### src/rtl/align_add_acc_pkg.sv
// Shared widths, the tree-stage payload and the saturating adder for align_add_acc.
package align_add_acc_pkg;

    localparam int unsigned EW    = 11;
    localparam int unsigned MW    = 12;
    localparam int unsigned GW    = 4;
    localparam int unsigned AW    = MW + GW;
    localparam int unsigned ACCW  = 32;
    localparam int unsigned ACCXW = ACCW + 1;
    localparam int unsigned NLANE = 16;
    localparam int unsigned SW    = AW + 4;

    typedef struct packed {
        logic signed [SW-1:0] sum;
        logic [EW-1:0]        bexp;
        logic                 last;
    } tree_beat_t;

    // Two's-complement add clamped to the accumulator range instead of wrapping.
    function automatic logic signed [ACCW-1:0] sat_add(input logic signed [ACCW-1:0] a,
                                                       input logic signed [ACCW-1:0] b);
        logic signed [ACCW:0] s;
        s = ACCXW'(a) + ACCXW'(b);
        if (s[ACCW] != s[ACCW-1]) begin
            sat_add = s[ACCW] ? {1'b1, {(ACCW-1){1'b0}}} : {1'b0, {(ACCW-1){1'b1}}};
        end else begin
            sat_add = s[ACCW-1:0];
        end
    endfunction

endpackage

### src/rtl/align_shift.sv
// Arithmetic right shift; shift amounts at or beyond the width give pure sign fill.
module align_shift
    import align_add_acc_pkg::*;
#(
    parameter int unsigned W   = AW,
    parameter int unsigned SHW = EW
) (
    input  logic signed [W-1:0]   d,
    input  logic        [SHW-1:0] sh,
    output logic signed [W-1:0]   q_c
);

    // Saturate the shift explicitly so oversized amounts never depend on operator corner cases.
    always_comb begin
        q_c = d >>> sh;
        if (32'(sh) >= W) begin
            q_c = {W{d[W-1]}};
        end
    end

endmodule

### src/rtl/align_add_acc.sv
// Align 16 significands, sum them and accumulate block sums per group; 3-stage pipeline.
module align_add_acc
    import align_add_acc_pkg::*;
(
    input  logic                   clk,
    input  logic                   rst,
    input  logic                   in_valid,
    output logic                   in_ready,
    input  logic                   in_last,
    input  logic signed [MW-1:0]   imant_00, imant_01, imant_02, imant_03,
    input  logic signed [MW-1:0]   imant_04, imant_05, imant_06, imant_07,
    input  logic signed [MW-1:0]   imant_08, imant_09, imant_10, imant_11,
    input  logic signed [MW-1:0]   imant_12, imant_13, imant_14, imant_15,
    input  logic        [EW-1:0]   ishift_00, ishift_01, ishift_02, ishift_03,
    input  logic        [EW-1:0]   ishift_04, ishift_05, ishift_06, ishift_07,
    input  logic        [EW-1:0]   ishift_08, ishift_09, ishift_10, ishift_11,
    input  logic        [EW-1:0]   ishift_12, ishift_13, ishift_14, ishift_15,
    input  logic        [EW-1:0]   iexp_max,
    output logic                   out_valid,
    input  logic                   out_ready,
    output logic signed [ACCW-1:0] osum,
    output logic        [EW-1:0]   oexp
);

    logic signed [MW-1:0] mant  [NLANE];
    logic        [EW-1:0] shift [NLANE];

    assign mant  = '{imant_00, imant_01, imant_02, imant_03, imant_04, imant_05, imant_06, imant_07,
                     imant_08, imant_09, imant_10, imant_11, imant_12, imant_13, imant_14, imant_15};
    assign shift = '{ishift_00, ishift_01, ishift_02, ishift_03, ishift_04, ishift_05, ishift_06, ishift_07,
                     ishift_08, ishift_09, ishift_10, ishift_11, ishift_12, ishift_13, ishift_14, ishift_15};

    // A held result freezes the whole pipeline.
    logic stall_c;
    assign stall_c  = out_valid && !out_ready;
    assign in_ready = !rst && !stall_c;

    // ---------------- S1: per-lane alignment ----------------
    logic signed [AW-1:0] al_c [NLANE];

    for (genvar i = 0; i < NLANE; i++) begin : g_lane
        align_shift #(.W(AW), .SHW(EW)) u_lane (
            .d   ({mant[i], {GW{1'b0}}}),
            .sh  (shift[i]),
            .q_c (al_c[i])
        );
    end

    logic signed [AW-1:0] s1_a [NLANE];
    logic [EW-1:0]        s1_exp;
    logic                 s1_last;
    logic                 s1_valid;

    // Capture aligned lanes for the accepted beat.
    always_ff @(posedge clk) begin
        if (rst) begin
            s1_valid <= 1'b0;
            s1_last  <= 1'b0;
            s1_exp   <= '0;
            for (int i = 0; i < NLANE; i++) s1_a[i] <= '0;
        end else if (!stall_c) begin
            s1_valid <= in_valid;
            s1_last  <= in_last;
            s1_exp   <= iexp_max;
            s1_a     <= al_c;
        end
    end

    // ---------------- S2: 4-level adder tree ----------------
    logic signed [SW-1:0] t1_c [8];
    logic signed [SW-1:0] t2_c [4];
    logic signed [SW-1:0] t3_c [2];
    logic signed [SW-1:0] tree_c;

    // Leaves are sign-extended to the final width, so no level can overflow.
    always_comb begin
        for (int i = 0; i < 8; i++) t1_c[i] = SW'(s1_a[2*i]) + SW'(s1_a[2*i+1]);
        for (int i = 0; i < 4; i++) t2_c[i] = t1_c[2*i] + t1_c[2*i+1];
        for (int i = 0; i < 2; i++) t3_c[i] = t2_c[2*i] + t2_c[2*i+1];
        tree_c = t3_c[0] + t3_c[1];
    end

    tree_beat_t s2_q;
    logic       s2_valid;

    // Register the block sum with its exponent and group flag.
    always_ff @(posedge clk) begin
        if (rst) begin
            s2_valid <= 1'b0;
            s2_q     <= '0;
        end else if (!stall_c) begin
            s2_valid  <= s1_valid;
            s2_q.sum  <= tree_c;
            s2_q.bexp <= s1_exp;
            s2_q.last <= s1_last;
        end
    end

    // ---------------- S3: exponent-aligned accumulation ----------------
    logic signed [ACCW-1:0] acc_q;
    logic [EW-1:0]          acc_exp_q;
    logic                   acc_empty_q;

    logic signed [ACCW-1:0] sum_ext_c, acc_sh_c, sum_sh_c, op_a_c, op_b_c, acc_nxt_c;
    logic [EW-1:0]          up_c, dn_c, exp_nxt_c;
    logic                   exp_gt_c;

    assign sum_ext_c = ACCW'($signed(s2_q.sum));
    assign exp_gt_c  = s2_q.bexp > acc_exp_q;
    assign up_c      = s2_q.bexp - acc_exp_q;
    assign dn_c      = acc_exp_q - s2_q.bexp;

    align_shift #(.W(ACCW), .SHW(EW)) u_acc_sh (.d(acc_q),     .sh(up_c), .q_c(acc_sh_c));
    align_shift #(.W(ACCW), .SHW(EW)) u_sum_sh (.d(sum_ext_c), .sh(dn_c), .q_c(sum_sh_c));

    // The operand with the smaller exponent is the one shifted down.
    always_comb begin
        op_a_c    = acc_q;
        op_b_c    = sum_sh_c;
        exp_nxt_c = acc_exp_q;
        if (acc_empty_q) begin
            op_a_c    = '0;
            op_b_c    = sum_ext_c;
            exp_nxt_c = s2_q.bexp;
        end else if (exp_gt_c) begin
            op_a_c    = acc_sh_c;
            op_b_c    = sum_ext_c;
            exp_nxt_c = s2_q.bexp;
        end
        acc_nxt_c = sat_add(op_a_c, op_b_c);
    end

    // Accumulate; on the last beat publish the result and empty the accumulator.
    always_ff @(posedge clk) begin
        if (rst) begin
            acc_q       <= '0;
            acc_exp_q   <= '0;
            acc_empty_q <= 1'b1;
            out_valid   <= 1'b0;
            osum        <= '0;
            oexp        <= '0;
        end else if (!stall_c) begin
            out_valid <= s2_valid && s2_q.last;
            if (s2_valid) begin
                if (s2_q.last) begin
                    osum        <= acc_nxt_c;
                    oexp        <= exp_nxt_c;
                    acc_empty_q <= 1'b1;
                end else begin
                    acc_q       <= acc_nxt_c;
                    acc_exp_q   <= exp_nxt_c;
                    acc_empty_q <= 1'b0;
                end
            end
        end
    end

endmodule
### config.mk
export PLATFORM = asap7
export DESIGN_NAME = align_add_acc
export DESIGN_NICKNAME = d
export VERILOG_FILES = /design/src/rtl/align_add_acc_pkg.sv /design/src/rtl/align_shift.sv /design/src/rtl/align_add_acc.sv
export SDC_FILE = /design/constraint.sdc
export NUM_CORES = 2
export LEC_CHECK = 0
export ABC_AREA = 1
export ABC_CLOCK_PERIOD_IN_PS = 1160
export BUFFER_PORTS_ARGS = -buffer_cell BUFx2_ASAP7_75t_R
export CORE_UTILIZATION = 47
export CORNER = TC
export CTS_CLUSTER_SIZE = 24
export DETAILED_ROUTE_END_ITERATION = 6
export PLACE_DENSITY = 0.67
export SYNTH_ARGS = -nofsm -noshare
export SYNTH_HDL_FRONTEND = slang
export SYNTH_SLANG_ARGS = --single-unit
### constraint.sdc
# times in ps, capacitances in fF
create_clock -name clk -period 1160 [get_ports clk]
set_clock_uncertainty 5 [all_clocks]
set_input_delay 232 -clock clk [delete_from_list [all_inputs] [get_ports clk]]
set_output_delay 232 -clock clk [all_outputs]
set_load 0.5 [all_outputs]
### Word-level counts from Yosys, hierarchy flattened

Index checks and enable logic that the tools add are counted.

| word-level totals | value |
|---|---|
| bits in writable memories | 0 |
| logic and storage cells | 123 |
| bits in registers | 390 |
| bits in read-only memories | 0 |
| memories kept | 0 |
| bits in latches | 0 |
| output and inout port bits | 45 |

| operators by class | value |
|---|---|
| magnitude comparators | 19 |
| reductions and logical operators | 9 |
| bitwise logic cells | 2 |
| div/mod/pow operators | 0 |
| add/subtract/negate cells | 18 |
| shift operators | 18 |
| $mul | 0 |
| muxes and demuxes | 27 |
| equality and inequality tests | 1 |

Operator list:

| operator | count |
|---|---|
| 16-bit two-way mux | 16 |
| 32-bit two-way mux | 8 |
| 16-bit by 11-bit >>> shifter with 16-bit output | 16 |
| 11-bit by 5-bit greater-or-equal comparator with 1-bit output, second input constant | 16 |
| 16-bit by 16-bit adder with 17-bit output | 8 |
| 17-bit by 17-bit adder with 18-bit output | 4 |
| 18-bit by 18-bit adder with 19-bit output | 2 |
| 32-bit by 32-bit adder with 33-bit output | 1 |
| 20-bit by 11-bit >>> shifter with 32-bit output | 1 |
| 32-bit by 11-bit >>> shifter with 32-bit output | 1 |
| 11-bit by 6-bit greater-or-equal comparator with 1-bit output, second input constant | 2 |
| 11-bit two-way mux | 2 |
| 11-bit subtractor | 2 |
| 19-bit by 19-bit adder with 20-bit output | 1 |
| 11-bit greater-than comparator | 1 |
| 3-bit AND reduction | 2 |
| 1-bit logical AND | 3 |
| 1-bit zero test | 3 |
| 1-bit NOT | 2 |
| 2-bit AND reduction | 1 |
| 1-bit two-way mux | 1 |
| 1-bit != test | 1 |

### Longest topological paths before layout

| logic depth | value |
|---|---|
| depth in word-level cells | 8 |
| depth in mapped cells | 38 |

### By module

A second synthesis with hierarchy kept.

| second synthesis, totals | value |
|---|---|
| cell total of the unflattened synthesis | 6775 |
| area, all modules | 782.261 sq um |

Modules (own cells, without submodules):

| module | times used | sequential area each (sq um) | area an instance (sq um) | cells an instance |
|---|---|---|---|---|
| align_add_acc | 1 | 113.724 | 348.856 | 2721 |
| align_shift at g_lane[0].u_lane ... | 16 | 0.000 | 21.403 | 200 |
| align_shift at u_acc_sh ... | 2 | 0.000 | 45.475 | 427 |

### Worst setup path after synthesis

No wires, ideal clock.

| timing | value |
|---|---|
| kind | register -> register |
| from | reg s1_a[163] (netlist bit) |
| to | reg s2_q[30] (netlist bit) |
| cell stages (with the launch flop) | 28 |
| buffers on the path | 0 |
| slack | 172.3 ps |
| data required time | 1137.0 ps |
| clock period less this slack | 987.7 ps |
| arrival time | 964.7 ps |
| library setup time | 18.0 ps |
| path through | DFFHQNx1 > INVx1 > FAx1 > FAx1 > FAx1 > INVx1 > FAx1 > FAx1 > FAx1 > INVx1 > FAx1 > INVx1 > FAx1 > INVx1 > FAx1 > NOR2x1 > OR3x1 > AND3x1 > OR3x1 > AND3x1 > INVx1 > AO22x1 > NOR2x1 > AO21x1 > AO221x1 > AO221x1 > XOR2x2 > OA21x2 |

| on the way | value |
|---|---|
| word-level cells in the longest chain between the ends | 4 |

Ends and longest elaborated chain:

| item | RTL line | text |
|---|---|---|
| start, declared | align_add_acc.sv:49 | `logic signed [AW-1:0] s1_a [NLANE];` |
| start signal, assigned | align_add_acc.sv:65 | `s1_a <= al_c;` |
| 16-bit by 16-bit adder with 17-bit output | align_add_acc.sv:77 | `for (int i = 0; i < 8; i++) t1_c[i] = SW'(s1_a[2*i]) + SW'(s1_a[2*i+1]);` |
| 17-bit by 17-bit adder with 18-bit output | align_add_acc.sv:78 | `for (int i = 0; i < 4; i++) t2_c[i] = t1_c[2*i] + t1_c[2*i+1];` |
| 18-bit by 18-bit adder with 19-bit output | align_add_acc.sv:79 | `for (int i = 0; i < 2; i++) t3_c[i] = t2_c[2*i] + t2_c[2*i+1];` |
| 19-bit by 19-bit adder with 20-bit output | align_add_acc.sv:80 | `tree_c = t3_c[0] + t3_c[1];` |
| end, declared | align_add_acc.sv:83 | `tree_beat_t s2_q;` |

No other way between the ends.
A chain may end at the register's enable or synchronous reset.

### Worst setup path in the final report

| timing | value |
|---|---|
| from | reg s1_a[162] (netlist bit) |
| to | reg s2_q[30] (netlist bit) |

Same word-level chain as after synthesis.

==> reports/metrics.sh <==
WIRELENGTH_MM=15.2
POST_SYNTH_MAIN_AREA_CONTRIBUTORS='DFFHQNx1_ASAP7_75t_R (18%), AO21x1_ASAP7_75t_R (11%), AOI21x1_ASAP7_75t_R (8.9%)'
CTS.HTREE.LEVELS=1
FINAL_NET_COUNT=6287
SETUP_TNS_AFTER_FINAL_LAYOUT_PS=0
TIMING.MAX_CAP.VIOLATIONS=0
FINALHOLDVIOLATIONS=0
FINAL_MIN_PERIOD_OVER_CLOCK_PERIOD=0.947
POST-ROUTE-CELL-AREA_SQ_UM=651
TIMING.CRITICAL_PATH.ARRIVAL_PS=1177
STD_CELL_ROWS=134
DETAILED_ROUTED_WIRE_LENGTH_ON_M3_MM=7.59
CRIT_FAMILY='adder cells'
MOST_COMMON_CELL_AFTER_LAYOUT_FILL_AND_TAPS_ASIDE='INVx1_ASAP7_75t_R'
MAX_SLEW_MARGIN=0.122
POST_CTS_RESIZE_COUNT=0
GLOBAL_ROUTE.USAGE.TOTAL=0.121
YOSYSWARNINGCOUNT=1
GLOBAL_ROUTE.OVERFLOW_TOTAL=0
HEIGHT_OF_THE_CHIP_MICRONS=38.3
PLACE_HPWL_MM=12.4
GRT_MAX_DEGREE=121
CTS_HOLD_BUFS=0
ROUTE.M4.WL_MM=1.54
HP-CLASS='register to register'
YOSYS.CELL_TYPES.COUNT=42
VIA_COUNT=47967
DETAIL_ROUTE.WIRELENGTH.M2_MM=5.64
CRITICAL_PATH.MAX_FANOUT=2
SYNTH_TOP_AREA_SHARE=0.184
PLACEMENT.CELL_AREA_SQ_UM=639
CP-START-KIND='register'
DIE_W_MICRONS=38.3
DRC=0
VIOLATION_COUNT_AFTER_THE_FIRST_DETAILED_ROUTE_ITERATION=975
VIAS_PER_CELL=7.96
WORST_PATH_MOST_REPEATED_CELL='FAx1_ASAP7_75t_R'
SYNTH_ASYNC_SR_FLOP_SHARE=0
YOSYSTOPAREACELL='DFFHQNx1_ASAP7_75t_R'
SYNTH_SEQUENTIAL_AREA_RATIO=0.184
GLOBAL_PLACEMENT_ROUTABILITY_CONGESTION=0.632
TIGHTEST_SLEW_PS=281
FLOORPLAN.INITIALDENSITY=0.472
INSERTION_DELAY_PS=110
VIAS_IN_THE_FIRST_GLOBAL_ROUTE=43306
SETUP_VIOL=0
RSZ_0062_RAISED_AFTER_GLOBAL_ROUTING='no'
ANT_NETS=0
TIMING_WORST_SETUP_PATH_TYPE='register to register'
DESIGN.PORTCOUNT=429
AREA_GROWTH_PCT=5.09
REPORT.FINAL.SLEW_VIOL_COUNT=0
SYN_INST=5501
SYNTHESIS.AREA_PER_INSTANCE_SQ_UM=0.113
LAYOUT.CELLS.MOST_COMMON_LIST='INVx1_ASAP7_75t_R (822), AO21x1_ASAP7_75t_R (776), AOI21x1_ASAP7_75t_R (474)'
CTS_INSERTED_BUFFERS=24
CLOCK_TREE_FROM_TRITONCTS='built'
TIMING.CRITICAL_PATH.REQUIRED_PS=1238
CTS.SINK_COUNT=390
SETUP_BUFS_POST_CTS=0
DIE-AREA_SQ_UM=1470
CLK_TRANSITION_REPORTED_PATHS_PS=18
SORT_OF_ELEMENT_AT_THE_END_OF_THE_CRITICAL_PATH='register'
SYNTH_AREA_SQ_UM=619
WP_BUF_INV=5
WL_PER_CELL_MICRONS=2.52
COREAREA_SQ_UM=1310
POWERDENSITY_nW_PER_UM2=4990
NUMBER_OF_ANTENNA_DIODES=0
STATUS='complete, no violations'
TIMING.CRITICAL_PATH.SLOWEST_STAGE_CELL='FAx1_ASAP7_75t_R'
CTS_ROOT_BUFFER='BUFx8_ASAP7_75t_R'
LEAKAGEPOWER_nW=500
FRACTION_OF_LAYOUT_CELLS_WITH_A_SIZE_SUFFIX_ABOVE_1=0.226
POSTSYNTH.TOPFLOPCELL='DFFHQNx1_ASAP7_75t_R'
FILLERS=7053
SYNTH_FP_NETS=6115
FIN_CRIT_PS=1099
ACHIEVABLE-FREQUENCY_GHz=0.910
PLACEMENT.IO_BUFFERS=428
YS_FF_LATCH=390
WIRE_LENGTH_OF_THE_FIRST_GLOBAL_ROUTING_PASS_MM=23.3
DR.PASS1.ITERS=4
IRDROPWORSTVDD_mV=5.71
TIMING.CRITICAL_PATH.SLOWEST_CELL_DELAY_PS=99
CLOCK_PATH_BUFFERS=3
WORST-R2R-SETUP-SLACK_PS=61
-- state kept, by name, summed over array words and instances (netlist names) --
register,flops
out_valid,1
s1_a,256
s1_valid,1
oexp,11
s1_exp,11
s2_valid,1
acc_exp_q,11
osum,32
acc_empty_q,1
s1_last,1
acc_q,32
s2_q,32
-- synthesized netlist by cell type, types with 8 or more instances --
cell	instances
XOR2x2_ASAP7_75t_R	94
DFFHQNx1_ASAP7_75t_R	390
INVx1_ASAP7_75t_R	824
OAI21x1_ASAP7_75t_R	279
AO22x1_ASAP7_75t_R	52
AOI21x1_ASAP7_75t_R	474
OR4x1_ASAP7_75t_R	16
AO221x1_ASAP7_75t_R	16
OR2x2_ASAP7_75t_R	15
AOI22x1_ASAP7_75t_R	10
NAND3x1_ASAP7_75t_R	44
OAI22x1_ASAP7_75t_R	11
BUFx3_ASAP7_75t_R	9
AOI211x1_ASAP7_75t_R	8
AND2x2_ASAP7_75t_R	341
NOR3x1_ASAP7_75t_R	11
AO21x1_ASAP7_75t_R	776
FAx1_ASAP7_75t_R	230
OA211x2_ASAP7_75t_R	47
OA21x2_ASAP7_75t_R	225
AND3x1_ASAP7_75t_R	94
NAND2x1_ASAP7_75t_R	333
OR3x1_ASAP7_75t_R	158
NOR2x1_ASAP7_75t_R	451
BUFx4_ASAP7_75t_R	9
AO32x1_ASAP7_75t_R	18
AOI221x1_ASAP7_75t_R	204
BUFx2_ASAP7_75t_R	282
XNOR2x2_ASAP7_75t_R	25
-- layout make-up --
class	count	area, sq um	share of cell area
Clock buffer	37	9.86	0.0151
Clock inverter	7	1.90	0.00291
Inverter	831	36.5	0.0561
Multi-Input combinational cell	3959	444	0.682
Sequential cell	390	114	0.175
Tap cell	336	9.80	0.0151
Timing Repair Buffer	467	35.3	0.0542
-- where the power goes --
group,leakage (nW),switching (mW),internal (mW)
Sequential,88.0,0.0296,0.476
Combinational,396,1.31,1.10
Clock,16.7,0.157,0.184
-- per-layer routing --
metal / share of wire / vias up / track usage
M7: 0 / - / 0
M6: 0 / 0 / 0
M5: 0.029 / 2 / 0.0200
M4: 0.10 / 336 / 0.0255
M3: 0.50 / 2834 / 0.253
M2: 0.37 / 26464 / 0.287
M1: - / 18331 / -
-- through the flow --
stage | hold slack, ps | cells | util | total power, mW | setup slack, ps
after global routing | 48.9 | 6027 | 0.496 | 3.38 | 30.2
after CTS | 48.6 | 6027 | 0.496 | 3.24 | 67.6
final | 48.3 | 6027 | 0.496 | 3.25 | 61.2
after global placement | 48.3 | 5983 | 0.487 | 2.89 | 87.0
after floorplan | 46.5 | 5501 | - | 2.69 | 172
after detailed placement | 48.3 | 5983 | 0.487 | 2.91 | 75.0
-- final timing paths --
kind             start  endpoint  depth (start not counted)
max          s1_a[162]  s2_q[30]                         27
min            osum[7]   osum[7]                          1
max reg2reg  s1_a[162]  s2_q[30]                         27
min reg2reg    osum[7]   osum[7]                          1
-- kinds of logic after synthesis --
| family | Yosys count | synth area share |
|---|---|---|
| AOI/OAI and AO/OA | 2124 | 0.391 |
| and+or+nand+nor | 1478 | 0.217 |
| DFF | 390 | 0.184 |
| adders and majority gates | 233 | 0.0765 |
| buffers and inverters | 1152 | 0.0998 |
| xor gates and xnor gates | 124 | 0.0322 |
Power figures use the tool's default switching activity.
